<file path="src/rtl/exception_arbiter_pkg.sv">
// Shared encodings for the exception arbiter: FSM states and exception cause codes.
package exception_arbiter_pkg;

  typedef enum logic [1:0] {
    ST_IDLE    = 2'b00,
    ST_REQ     = 2'b01,
    ST_HANDLER = 2'b10
  } state_t;

  typedef logic [1:0] ex_type_t;

  localparam ex_type_t EX_INPUT    = 2'd0;
  localparam ex_type_t EX_OVFL     = 2'd1;
  localparam ex_type_t EX_ACCINV   = 2'd2;
  localparam ex_type_t EX_MISALIGN = 2'd3;

endpackage

</file>
<file path="src/rtl/exc_priority_enc.sv">
// Masked priority encoder: AccInv > Misalign > ovfl > ready input interrupt.
// Also flags a sync source that is high while its enable bit is clear.
module exc_priority_enc
  import exception_arbiter_pkg::*;
(
  input  logic       ovfl,
  input  logic       acc_inv,
  input  logic       misalign,
  input  logic       input_ready,
  input  logic [3:0] enable_mask,
  output logic       valid,
  output ex_type_t   ex_type,
  output logic       masked_sync
);

  always_comb begin
    valid   = 1'b1;
    ex_type = EX_INPUT;
    if (acc_inv && enable_mask[2]) begin
      ex_type = EX_ACCINV;
    end else if (misalign && enable_mask[3]) begin
      ex_type = EX_MISALIGN;
    end else if (ovfl && enable_mask[1]) begin
      ex_type = EX_OVFL;
    end else if (input_ready && enable_mask[0]) begin
      ex_type = EX_INPUT;
    end else begin
      valid = 1'b0;
    end
  end

  assign masked_sync = (ovfl     && !enable_mask[1]) ||
                       (acc_inv  && !enable_mask[2]) ||
                       (misalign && !enable_mask[3]);

endmodule

</file>
<file path="src/rtl/exception_arbiter.sv">
// Exception arbiter: picks one sync exception or pending input interrupt,
// hands it to the core sequencer and tracks kernel mode until handler completion.
module exception_arbiter
  import exception_arbiter_pkg::*;
#(
  parameter int DROP_W = 8
) (
  input  logic              CLK,
  input  logic              Reset,
  input  logic              ovfl,
  input  logic              AccInv,
  input  logic              Misalign,
  input  logic              InputRecv,
  input  logic              boundary,
  input  logic [3:0]        enable_mask,
  input  logic              exc_ack,
  input  logic              exc_done,
  output logic              exc_req,
  output logic [1:0]        ExType,
  output logic              KernelMode,
  output logic              InputRst,
  output logic [DROP_W-1:0] drop_count
);

  state_t            state_reg, state_next;
  ex_type_t          ex_type_reg;
  logic              pending_reg;
  logic              input_rst_reg;
  logic [DROP_W-1:0] drop_reg;

  logic     enc_valid;
  ex_type_t enc_type;
  logic     masked_sync;

  exc_priority_enc u_prio (
    .ovfl        (ovfl),
    .acc_inv     (AccInv),
    .misalign    (Misalign),
    .input_ready (pending_reg && boundary),
    .enable_mask (enable_mask),
    .valid       (enc_valid),
    .ex_type     (enc_type),
    .masked_sync (masked_sync)
  );

  logic any_sync, take_req, ack_ok, input_clear, drop_hit;
  assign any_sync    = ovfl || AccInv || Misalign;
  assign take_req    = (state_reg == ST_IDLE) && enc_valid;
  assign ack_ok      = (state_reg == ST_REQ) && exc_ack;
  assign input_clear = ack_ok && (ex_type_reg == EX_INPUT);
  // Outside IDLE every sync source is dropped; inside IDLE only masked ones.
  assign drop_hit    = (state_reg == ST_IDLE) ? masked_sync : any_sync;

  always_ff @(posedge CLK or negedge Reset) begin
    if (!Reset) state_reg <= ST_IDLE;
    else        state_reg <= state_next;
  end

  always_comb begin
    state_next = state_reg;
    unique case (state_reg)
      ST_IDLE:    if (enc_valid) state_next = ST_REQ;
      ST_REQ:     if (exc_ack)   state_next = ST_HANDLER;
      ST_HANDLER: if (exc_done)  state_next = ST_IDLE;
      default:                   state_next = ST_IDLE;
    endcase
  end

  always_comb begin
    exc_req    = (state_reg == ST_REQ);
    KernelMode = (state_reg == ST_HANDLER);
    ExType     = ex_type_reg;
    InputRst   = input_rst_reg;
    drop_count = drop_reg;
  end

  always_ff @(posedge CLK or negedge Reset) begin
    if (!Reset) begin
      ex_type_reg   <= EX_INPUT;
      pending_reg   <= 1'b0;
      input_rst_reg <= 1'b0;
      drop_reg      <= '0;
    end else begin
      if (take_req) ex_type_reg <= enc_type;
      if (input_clear)    pending_reg <= 1'b0;
      else if (InputRecv) pending_reg <= 1'b1;
      input_rst_reg <= input_clear;
      if (drop_hit && (drop_reg != '1)) drop_reg <= drop_reg + 1'b1;
    end
  end

endmodule

</file>
<file path="config.mk">
export PLATFORM = asap7
export DESIGN_NAME = exception_arbiter
export DESIGN_NICKNAME = d
export VERILOG_FILES = /design/src/rtl/exception_arbiter_pkg.sv /design/src/rtl/exc_priority_enc.sv /design/src/rtl/exception_arbiter.sv
export SDC_FILE = /design/constraint.sdc
export NUM_CORES = 1
export LEC_CHECK = 0
export ABC_AREA = 1
export BUFFER_PORTS_ARGS = -buffer_cell BUFx4_ASAP7_75t_R
export CORE_MARGIN = 1.5
export CORE_UTILIZATION = 45
export CORNER = TC
export CTS_BUF_LIST = BUFx4_ASAP7_75t_R BUFx8_ASAP7_75t_R BUFx16f_ASAP7_75t_R
export CTS_CLUSTER_DIAMETER = 5
export DETAILED_ROUTE_END_ITERATION = 10
export GPL_TIMING_DRIVEN = 0
export PLACE_DENSITY = 0.71
export SLEW_MARGIN = 20
export SYNTH_ARGS = -nofsm -noshare
export SYNTH_HDL_FRONTEND = slang
export SYNTH_SLANG_ARGS = --single-unit
</file>
<file path="constraint.sdc">
# times in ps, capacitances in fF
create_clock -name CLK -period 210 [get_ports CLK]
set_input_delay 31.5 -clock CLK [delete_from_list [all_inputs] [get_ports CLK]]
set_output_delay 31.5 -clock CLK [all_outputs]
set_load 1 [all_outputs]
</file>
Yosys cells after proc, flatten, opt, wreduce, memory -nomap -nowiden
Index checks and enable logic that the tools add are counted.
Word-level totals
  register bits after elaboration: 14
  input port bits: 13
  output and inout bits: 13
  logic and storage cells: 49
Operators by class
  $add $sub $neg: 1
  eq/ne operators: 6
  mux-type cells: 14
  reductions and logical operators: 23
Operators by type and width (number)
  1-bit logical AND: 12
  2-bit two-way mux: 5
  8-bit by 1-bit adder with 8-bit output, second input constant: 1
  1-bit two-way mux: 8
  8-bit != test, second input constant: 1
  2-bit != test, second input constant: 3
  2-bit case mux with 3 select lines: 1
  2-bit logical NOT: 2
  1-bit logical OR: 4
  1-bit logical NOT: 3
  3-bit AND reduction: 1
  2-bit by 1-bit == test with 1-bit output, second input constant: 1
  2-bit == test, second input constant: 1
  2-bit nonzero test: 1

Logic depth before layout (Yosys ltp)
Gate-level depths: netlist of the first run.
  word-level depth: 8
  depth in mapped cells: 6
  depth with buffers taken out: 6

Modules after synthesis
Synthesis of the first run repeated with hierarchy kept, for this count alone.
Second synthesis, totals
  cells, all modules: 105
  area total of the unflattened synthesis: 14.230 um^2
Modules (own cells, without submodules)
  exception_arbiter: times used 1, cells each 92, area an instance 12.962 um^2, sequential area each 5.307 um^2
  exc_priority_enc: times used 1, cells each 13, area an instance 1.268 um^2, sequential area each 0.000 um^2

Worst setup path after synthesis of the first run
OpenSTA, ideal clock, no wires.
  kind: reg-to-reg
  start: reg drop_reg[0] (netlist: drop_count[0])
  end: reg drop_reg[1] (netlist: drop_count[1])
  library setup time: 26.6 ps
  arrival: 198.3 ps
  data required time: 183.4 ps
  path slack: -14.9 ps
  cell stages (with the launch flop): 7
  path buffers: 0
  clock period less this slack: 224.9 ps
  cells stage by stage: DFFASRHQNx1 > NOR2x2 > NAND2x2 > NOR2x2 > NAND3x2 > NAND2x2 > OAI21x1
Between the ends
  longest elaborated chain between the ends: 2
  elaborated cells between the ends (all ways): 3
  classes of those cells: add/sub (1); eq/ne (1); reduce/logical (1)
RTL lines
  start, declared: line exception_arbiter.sv:29  | logic [DROP_W-1:0] drop_reg;
  start signal, assigned: line exception_arbiter.sv:88  | if (drop_hit && (drop_reg != '1)) drop_reg <= drop_reg + 1'b1;
  parallel branches: the longest is 2 deep, another holds 8-bit by 1-bit adder with 8-bit output
Parallel ways; which one is timed is not known.
A chain may end at the register's enable or synchronous reset.

Final worst setup path of the first run
  start: reg state_reg[0]
  end: reg drop_reg[7] (netlist: drop_count[7])
Between the ends
  longest elaborated chain between the ends: 3
RTL lines
  start, declared: line exception_arbiter.sv:25  | state_t state_reg, state_next;
  start signal, assigned: line exception_arbiter.sv:56  | else state_reg <= state_next;
  2-bit logical NOT: line exception_arbiter.sv:52  | assign drop_hit = (state_reg == ST_IDLE) ? masked_sync : any_sync;
  1-bit two-way mux: line exception_arbiter.sv:52
  1-bit logical AND: line exception_arbiter.sv:88
No other way between the ends.

==> results of run 1 <==
through the flow:
stage / util, % / hold WS [ps] / power, mW / cell area (sq um)
global route: 71.16 / 10.43 / 0.5268 / 19.71
detailed placement: 63.63 / 38.40 / 0.3902 / 17.63
global placement: 63.63 / 38.15 / 0.3871 / 17.63
floorplan: - / 10.34 / 0.3160 / 13.97
finish: 71.16 / 11.67 / 0.5067 / 19.71
CTS: 70.21 / 11.20 / 0.4981 / 19.45
power breakdown:
group / internal, mW / switching (mW) / leakage, nW
combinational: 0.160 / 0.133 / 12.2
sequential: 0.116 / 0.0308 / 2.30
clock: 0.0416 / 0.0257 / 0.597
total: 0.318 / 0.189 / 15.1
cell usage in the layout, fill, tap and decap left out:
master       synthesis  final
AND3x1               1      1
AO21x1               3      3
AO22x1               1      1
OR5x1                1      1
NAND2x2              3      3
BUFx8                0      1
NOR2x1               6      6
OR3x1                1      1
NAND2x1              4      4
AOI21x1              1      1
XNOR2x2              1      1
NAND3x2              1      1
AOI22x1              1      1
NAND3x1              3      3
AND2x2               2      2
BUFx4                0     27
DFFASRHQNx1         14     14
BUFx3                0     16
TIEHIx1              1     14
INVx1               19     18
INVx2                2      3
XOR2x2               5      5
OA21x2               1      1
NOR2x2               3      3
NOR3x2               1      1
BUFx6f               0      1
BUFx2                0      2
OAI21x1             18     18
final timing paths:
check                                       endpoint  cells after the start                     start
max                        drop_count[7]$_DFFE_PN0P_                      5  state_reg[0]$_DFFE_PN0P_
min                          pending_reg$_DFFE_PN0P_                      2                 InputRecv
max reg2reg                drop_count[7]$_DFFE_PN0P_                      5  state_reg[0]$_DFFE_PN0P_
min reg2reg                    ExType[1]$_DFFE_PN0P_                      1     ExType[1]$_DFFE_PN0P_
max in group asynchronous         InputRst$_DFF_PN0_                      3                     Reset
min in group asynchronous  drop_count[4]$_DFFE_PN0P_                      3                     Reset
per-layer routing:
metal  part of all wire (%)  vias up  track usage (%)
M1                        -      397                -
M2                       34      520            8.654
M3                       49       41            9.660
M4                      9.6       18            2.898
M5                      6.4        0            1.563
M6                        0        0                0
M7                        0        -                0
what timing repair did:
| item | 4_1_cts | 5_1_grt |
|---|---|---|
| hold buffers | 2 | 0 |
| setup endpoints to repair | 15 | 14 |
| hold endpoints to repair | 14 | 0 |
| resized for setup | 3 | 0 |
| pin swaps | 16 | 2 |
| setup buffers | 13 | 3 |
worst register-to-register path: stages (launching register included):
cell	delay [ps]
DFFASRHQNx1	79
NAND2x2	29
OAI21x1	19
NAND3x1	33
BUFx3	27
AO21x1	18
cell families (layout without fill, tap and decap cells):
group	Yosys count	after routing	synth area share [%]
compound gates	25	25	21.33
xor+xnor	6	6	7.182
buf+inv	21	68	7.073
flops	14	14	39.61
other cells	1	14	0.3264
simple gates	26	26	24.48
final cells by class:
type,instances,area [sq um]
Fill cell,155,7.990
Inverter,21,0.9623
Tie cell,14,0.6124
Sequential cell,14,5.307
Timing Repair Buffer,43,4.141
Multi-Input combinational cell,57,7.100
Tap cell,38,1.108
Clock buffer,4,0.4811
==> impl_results.md, run 1 <==
- Status: finished, violations left
- Failing checks: setup timing
- Post-synthesis sequential area ratio: 39.61%
- Unrepaired setup endpoints after global routing: true
- Synth Register Bits: 14
- Min cycle time layout: 219.6 ps
- PD cells: 25710 nW/um^2
- Async S/R FF share, synth: 100.0%
- WL per Instance: 1.314 microns
- Dominant synthesized flop cell: DFFASRHQNx1
- Core area: 27.70 sq um
- # port buffers: 25
- CTS H-tree lvls: 1
- CP required: 243 ps
- Worst path bufs/invs: 1
- Total track usage: 4.659%
- Fmax: 4554 MHz
- Final Non-Filler Cells: 191
- Slew Viols, Final: 0
- CP max stage cell: DFFASRHQNx1
- # DRC: 0
- Syn. warnings: 1
- Reg2reg setup slack: -10 ps
- CTS buffer count: 3
- Crit share post-route: 104.6%
- Starting Density: 48.37%
- Die height: 8.456 microns
- DP HPWL: 200.9 microns
- Top post-synthesis cells by count: INVx1 (19), OAI21x1 (18), DFFASRHQNx1 (14), NOR2x1 (6), XOR2x2 (5)
- Clock-pin transition on the worst setup and hold timing paths: 18 ps
- Largest net degree at the start of global routing: 15
- CTS tree: built
- Post-Syn Area: 13.40 sq um
- Max incr delay on CP: 79 ps
- M3 WL: 124 microns
- Clock Latency Late Sink: 49 ps
- IO Count: 26
- Pre-Repair DR Iteration Count: 3
- Maxcap violations: 0
- M2 wire length: 86 microns
- Peak supply drop: 13380 uV
- Avg Cell Area, Syn: 0.1441 sq um
- Longest Clk Path Bufs: 2
- First-pass GRT wire length: 424 microns
- Final nets: 167
- Die width: 8.456 microns
- Area delta synth->final: 47.12%
- Vias in the first global route: 985
- Setup CP Type: reg -> reg
- Post-Route Skew: 2.044 ps
- Post-synthesis cell count: 93
- DR WL M4: 24 microns
- # diodes: 0
- CP Launch Type: flip-flop
- Clock sink count: 14
- Most common cell in the netlist: INVx1
- Clock root buffer master: BUFx4
- Max FFs per register: 8
- Placer Congestion: 0.4899
- Area share of the largest cell type after synthesis: 39.61%
- Final hold violation count: 0
- Family with the most delay on the worst path: flip-flops
- Yosys top cell by area: DFFASRHQNx1
- Grt total ovfl: 0
- Row cnt: 19
- Netlist cell types: 23
- First-iteration detailed-routing DRC count: 12
- Share of cells above drive strength 1: 43.79%
- Crit path DAT: 253 ps
- Leak Pwr: 15.15 nW
- Synth area leaders: DFFASRHQNx1 (40%), OAI21x1 (16%), INVx1 (6.2%)
- Worst hold path class: in -> reg
- Worst Path Max Fanout: 4
- Dpl ws: -25.74 ps
- Placed Instances: 169
- CP Cell Sequence: NAND2x2 > OAI21x1 > NAND3x1 > BUFx3 > AO21x1
- Drt total wl: 251 microns
- Via density: 5.110
- Via Count: 976
- Max_slew headroom: 79.58%
- CP endpoint kind: flip-flop
- Die area: 71.50 sq um
- Setup Viol. Count Final: 10
- Final ANT Viol Nets: 0
- Final worst slack: -9.607 ps
- Total negative slack: -70.47 ps
- Slew @ Worst Pin: 65.35 ps
(Power assumes the default switching activity.)
==> inputs of run 2 (changes only) <==
Settings changed: PLACE_DENSITY 0.71 to 0.68, SETUP_SLACK_MARGIN set to 10.0.
Clock period 210 ps to 230 ps, I/O delays scaled along.
==> impl_results.md, run 2 (synthesized netlist as in run 1, its figures left out) <==
- # port buffers: 25 (unchanged)
- Hold path cells: 2 (unchanged)
- Final ANT Viol Nets: 0 (unchanged)
- Final worst slack: 9.907 ps (+19.51 ps)
- Reg2reg start: drop_count[0]$_DFFE_PN0P_
- CTS H-tree lvls: 1 (unchanged)
- WL per Instance: 1.326 microns (+0.92%)
- Reg2reg setup slack: 10 ps (+20 ps)
- Crit share post-route: 95.69% (-8.9 points)
- Max_slew headroom: 81.85% (+2.3 points)
- # DRC: 0 (unchanged)
- CP Launch Type: flip-flop
- Hold path start: exc_ack
- Via Count: 949 (-2.8%)
- Max FFs per register: 8 (unchanged)
- CP endpoint kind: flip-flop
- Max incr delay on CP: 77 ps (-2 ps)
- Row cnt: 19 (unchanged)
- CTS buffer count: 3 (unchanged)
- Clock Latency Late Sink: 49 ps (about the same)
- PD cells: 23590 nW/um^2 (-8.2%)
- Largest net degree at the start of global routing: 15 (unchanged)
- Final nets: 163 (-2.4%)
- Share of cells above drive strength 1: 42.95% (-0.84 points)
- Unrepaired setup endpoints after global routing: true
- CTS tree: built
- Total power: 0.4568 mW (-9.9%)
- Critical R2R Capture: drop_count[2]$_DFFE_PN0P_
- Post-Route Skew: 2.012 ps (-0.03168 ps)
- Clock sink count: 14 (unchanged)
- # diodes: 0 (unchanged)
- M3 WL: 122 microns (-1.6%)
- Total track usage: 4.547% (-0.11 points)
- Setup Viol. Count Final: 0 (-10)
- Worst path bufs/invs: 0 (-1)
- Starting Density: 48.37% (unchanged)
- Grt total ovfl: 0 (unchanged)
- Slew @ Worst Pin: 58.09 ps (-7.258 ps)
- CP max stage cell: DFFASRHQNx1
- Filler cells: 164 (+5.8%)
- Vias in the first global route: 971 (-1.4%)
- CP dominant cell by count: OAI21x1
- Crit path DAT: 264 ps (+12 ps)
- Worst reg2reg path depth: 5 (unchanged)
- Worst hold path class: in -> reg
- Core area: 27.70 sq um (unchanged)
- Final hold slack: 13.07 ps (+1.401 ps)
- DP HPWL: 201.3 microns (+0.20%)
- Die height: 8.456 microns (unchanged)
- First-iteration detailed-routing DRC count: 9 (-3)
- CP Cell Sequence: NOR2x2 > NAND3x1 > NOR3x2 > OAI21x1 > OAI21x1
- Drt total wl: 248 microns (-1.2%)
- Setup CP Type: reg -> reg
- Placer Congestion: 0.4936 (+0.76%)
- Dpl ws: -7.875 ps (+17.86 ps)
- Status: finished, final reports clean
- Die width: 8.456 microns (unchanged)
- Core Util, Final: 69.89% (-1.3 points)
- CP required: 274 ps (+31 ps)
- Maxcap violations: 0 (unchanged)
- Area delta synth->final: 44.50%
- Clock-pin transition on the worst setup and hold timing paths: 19 ps (about the same)
- Fmax: 4544 MHz (-0.22%)
- Slew Viols, Final: 0 (unchanged)
- DR WL M4: 18 microns (-25%)
- Longest Clk Path Bufs: 2 (unchanged)
- First-pass GRT wire length: 410 microns (-3.3%)
- Most frequent cells in the layout: BUFx4 (26), OAI21x1 (18), INVx1 (17)
- Family with the most delay on the worst path: simple AND/OR/NAND/NOR gates
- M2 wire length: 91 microns (+5.8%)
- IO Count: 26 (unchanged)
- Final hold violation count: 0 (unchanged)
- Via density: 5.075 (-0.69%)
- Clock root buffer master: BUFx4
- Commonest non-fill, non-tap cell in the layout: BUFx4
- Worst Hold Endpoint: state_reg[1]$_DFFE_PN0P_
- Total negative slack: 0 ps (+70.47 ps)
- Worst Path Max Fanout: 7 (+3)
- Peak supply drop: 12230 uV (-8.6%)
- Leak Pwr: 14.41 nW (-4.8%)
- Pre-Repair DR Iteration Count: 2 (-1)
- Min cycle time layout: 220.1 ps (+0.4859 ps)
- Die area: 71.50 sq um (unchanged)
run 2: cell count changes in the layout (fill, tap and decap cells not counted), sizes merged:
cell and change:
BUF -4
run 2: what timing repair did:
| item | 4_1_cts | 5_1_grt |
|---|---|---|
| cloned | 0 | 0 |
| pin swaps | 7 | 6 |
| hold buffers | 1 | 1 |
| hold endpoints to repair | 14 | 3 |
| setup buffers | 8 | 4 |
| endpoints found under the setup margin | 11 | 13 |
| resized for setup | 3 | 1 |
run 2: metal layers:
metal / up-vias / share of wire [%] / track usage (%)
M1: 389 / - / -
M2: 504 / 37 / 9.245
M3: 38 / 49 / 8.900
M4: 18 / 7.3 / 2.188
M5: 0 / 6.5 / 1.983
M6: 0 / 0 / 0
M7: - / 0 / 0
run 2: layout make-up:
| class | instances | area [sq um] | area share [%] |
|---|---|---|---|
| Tie cell | 14 | 0.6124 | 3.163 |
| Inverter | 21 | 0.9769 | 5.045 |
| Sequential cell | 14 | 5.307 | 27.41 |
| Clock buffer | 4 | 0.4811 | 2.485 |
| Timing Repair Buffer | 39 | 3.776 | 19.50 |
| Tap cell | 38 | 1.108 | 5.723 |
| Multi-Input combinational cell | 57 | 7.100 | 36.67 |
run 2: worst reg2reg max path, stage delays in order, from the launching register on:
cell and delay (ps):
DFFASRHQNx1 77, NOR2x2 26, NAND3x1 35, NOR3x2 38, OAI21x1 25, OAI21x1 14
run 2: how the worst max path moves through the flow:
stage	start	depth (start not counted)	end	slack, ps
2_1_floorplan	drop_count[0]$_DFFE_PN0P_	6	drop_count[1]$_DFFE_PN0P_	9
3_3_place_gp	drop_count[0]$_DFFE_PN0P_	6	drop_count[6]$_DFFE_PN0P_	-5
3_5_place_dp	drop_count[0]$_DFFE_PN0P_	6	drop_count[5]$_DFFE_PN0P_	-8
4_1_cts	state_reg[1]$_DFFE_PN0P_	3	KernelMode	9
5_1_grt	drop_count[0]$_DFFE_PN0P_	5	drop_count[2]$_DFFE_PN0P_	0.8
6_report	drop_count[0]$_DFFE_PN0P_	5	drop_count[2]$_DFFE_PN0P_	10
run 2: through the flow:
stage / cells / area (sq um)
after floorplan: 106 / 13.97
after global placement: 169 / 17.63
after detailed placement: 169 / 17.63
after CTS: 182 / 18.92
after global routing: 187 / 19.36
final: 187 / 19.36
run 2: report_power, final:
group | total, mW | switching (mW) | internal (mW)
Clock | 0.0623 | 0.0243 | 0.0380
Combinational | 0.258 | 0.119 | 0.139
Sequential | 0.136 | 0.0301 | 0.106
Total | 0.457 | 0.174 | 0.283
==> inputs of run 3 (changes only) <==
Settings changed: CORE_UTILIZATION 45 to 29, PLACE_DENSITY 0.68 to 0.48, REMOVE_ABC_BUFFERS set to 1.
==> impl_results.md, run 3 (synthesized netlist as in run 1, its figures left out) <==
- First-iteration detailed-routing DRC count: 5 (-4)
- CTS buffer count: 3 (unchanged)
- Crit share post-route: 95.07% (-0.62 points)
- Unrepaired setup endpoints after global routing: true
- Total negative slack: 0 ps (unchanged)
- First-pass GRT wire length: 430 microns (+4.9%)
- Via density: 4.714 (-7.1%)
- Row cnt: 24 (+5)
- CTS H-tree lvls: 1 (unchanged)
- Crit path DAT: 251 ps (-14 ps)
- Share of cells above drive strength 1: 45.03% (+2.1 points)
- Grt total ovfl: 0 (unchanged)
- Total track usage: 3.537% (-1.0 points)
- Pre-Repair DR Iteration Count: 2 (unchanged)
- # DRC: 0 (unchanged)
- Vias in the first global route: 934 (-3.8%)
- Placer Congestion: 0.4793 (-2.9%)
- Setup CP Type: reg -> reg
- Placed inst area: 17.92 sq um (+1.7%)
- Clock root buffer master: BUFx4
- Total power: 0.4519 mW (-1.1%)
- Peak supply drop: 4660 uV (-62%)
- Core area: 43.74 sq um (+58%)
- PD cells: 22590 nW/um^2 (-4.2%)
- Clock-pin transition on the worst setup and hold timing paths: 17 ps (-2 ps)
- Commonest non-fill, non-tap cell in the layout: BUFx4
- Max_slew headroom: 83.32% (+1.5 points)
- Area delta synth->final: 49.29%
- Psw: 0.1758 mW (+1.3%)
- Worst Path Max Fanout: 3 (-4)
- Via Count: 938 (-1.2%)
- Max FFs per register: 8 (unchanged)
- # diodes: 0 (unchanged)
- DR WL M4: 18 microns (unchanged)
- M2 wire length: 98 microns (+7.7%)
- Critical R2R Capture: drop_count[0]$_DFFE_PN0P_
- Net Sw Frac: 38.90% (+0.92 points)
- WL per Instance: 1.312 microns (-1.1%)
- Reg2reg setup slack: 11 ps (about the same)
- Status: finished, final reports clean
- Die height: 9.797 microns (+16%)
- Longest Clk Path Bufs: 2 (unchanged)
- CP endpoint kind: flip-flop
- Maxcap violations: 0 (unchanged)
- Logic gate share of total power: 59.3% (+2.8 points)
- Placed Instances: 179 (+5.9%)
- Setup Viol. Count Final: 0 (unchanged)
- Worst reg2reg path depth: 7 (+2)
- Fmax: 4573 MHz (+0.65%)
- Die width: 9.797 microns (+16%)
- Slew Viols, Final: 0 (unchanged)
- Leak Pwr: 15.13 nW (+4.9%)
- Starting Density: 30.63% (-18 points)
- CP required: 262 ps (-12 ps)
- Core Util, Final: 45.73% (-24 points)
- Most frequent cells in the layout: BUFx4 (26), OAI21x1 (18), INVx1 (17)
- Final hold violation count: 0 (unchanged)
- # port buffers: 25 (unchanged)
- Die area: 95.98 sq um (+34%)
- Sequential share of power: 30.6% (+0.8 points)
- M3 WL: 129 microns (+5.7%)
- Worst hold path class: in -> async
- DP HPWL: 211.6 microns (+5.1%)
- Post-Route Skew: 2.191 ps (+0.1793 ps)
- Clock Latency Late Sink: 49 ps (about the same)
- IO Count: 26 (unchanged)
- Largest net degree at the start of global routing: 15 (unchanged)
- Reg2reg start: drop_count[2]$_DFFE_PN0P_
- Slew @ Worst Pin: 53.37 ps (-4.719 ps)
- Critical path launch point: drop_count[2]$_DFFE_PN0P_
- Final ANT Viol Nets: 0 (unchanged)
- Final Cell Area: 20.00 sq um (+3.3%)
- Min cycle time layout: 218.7 ps (-1.428 ps)
- CP Launch Type: flip-flop
- Clk pwr share: 10.1% (-3.5 points)
- Final nets: 166 (+1.8%)
- Final Non-Filler Cells: 199 (+6.4%)
- Drt total wl: 261 microns (+5.2%)
- CTS tree: built
- Int Power: 0.2761 mW (-2.5%)
- Clock sink count: 14 (unchanged)
-- run 3: metrics by stage --
step                worst slack (ps)  hold WS, ps
floorplan                      5.107        13.34
global placement              -10.85        41.62
detailed placement            -13.35        41.77
CTS                            8.273       0.7970
global route                   2.609       0.7197
finish                         11.34        1.845
-- run 3: worst max-delay path by stage --
stage / depth (start not counted) / to / slack (ps)
floorplan: 6 / drop_count[1]$_DFFE_PN0P_ / 5
global placement: 6 / drop_count[6]$_DFFE_PN0P_ / -11
detailed placement: 6 / drop_count[6]$_DFFE_PN0P_ / -13
CTS: 6 / drop_count[0]$_DFFE_PN0P_ / 8
global route: 6 / drop_count[5]$_DFFE_PN0P_ / 3
finish: 7 / drop_count[0]$_DFFE_PN0P_ / 11
-- run 3: timing repair --
item,CTS,global route
endpoints found under the hold margin,14,0
pin swaps,5,14
gates resized for setup,3,3
hold buffers,1,0
setup buffers,7,9
endpoints found under the setup margin,11,14
-- run 3: worst max-delay path, stage by stage, from the launching register on --
cell,delay [ps]
DFFASRHQNx1,74
NOR2x2,28
NAND2x2,20
NOR2x2,14
NAND3x2,22
BUFx3,22
NAND3x1,11
NAND2x1,11
-- run 3: final cells by class --
cell class | count | area, sq um
clock buffer | 3 | 0.3062
fill | 249 | 23.74
tap | 48 | 1.400
tie | 14 | 0.6124
multi-input combinational | 57 | 7.290
timing repair buffer | 42 | 4.112
inverter | 21 | 0.9769
sequential | 14 | 5.307
-- run 3: layer usage --
layer	global-route usage, %	part of all wire (%)
M2	6.995	38
M6	0	0
M7	0	0
M5	1.594	5.7
M4	1.624	6.9
M3	7.013	49
-- run 3: power groups by stage --
| stage | Sequential [mW] | Combinational, mW | Clock, mW |
|---|---|---|---|
| finish | 0.138 | 0.268 | 0.0458 |
| global route | 0.141 | 0.282 | 0.0492 |
| CTS | 0.137 | 0.241 | 0.0472 |
| detailed placement | 0.141 | 0.217 | 0 |
| global placement | 0.140 | 0.216 | 0 |
| floorplan | 0.137 | 0.151 | 0 |
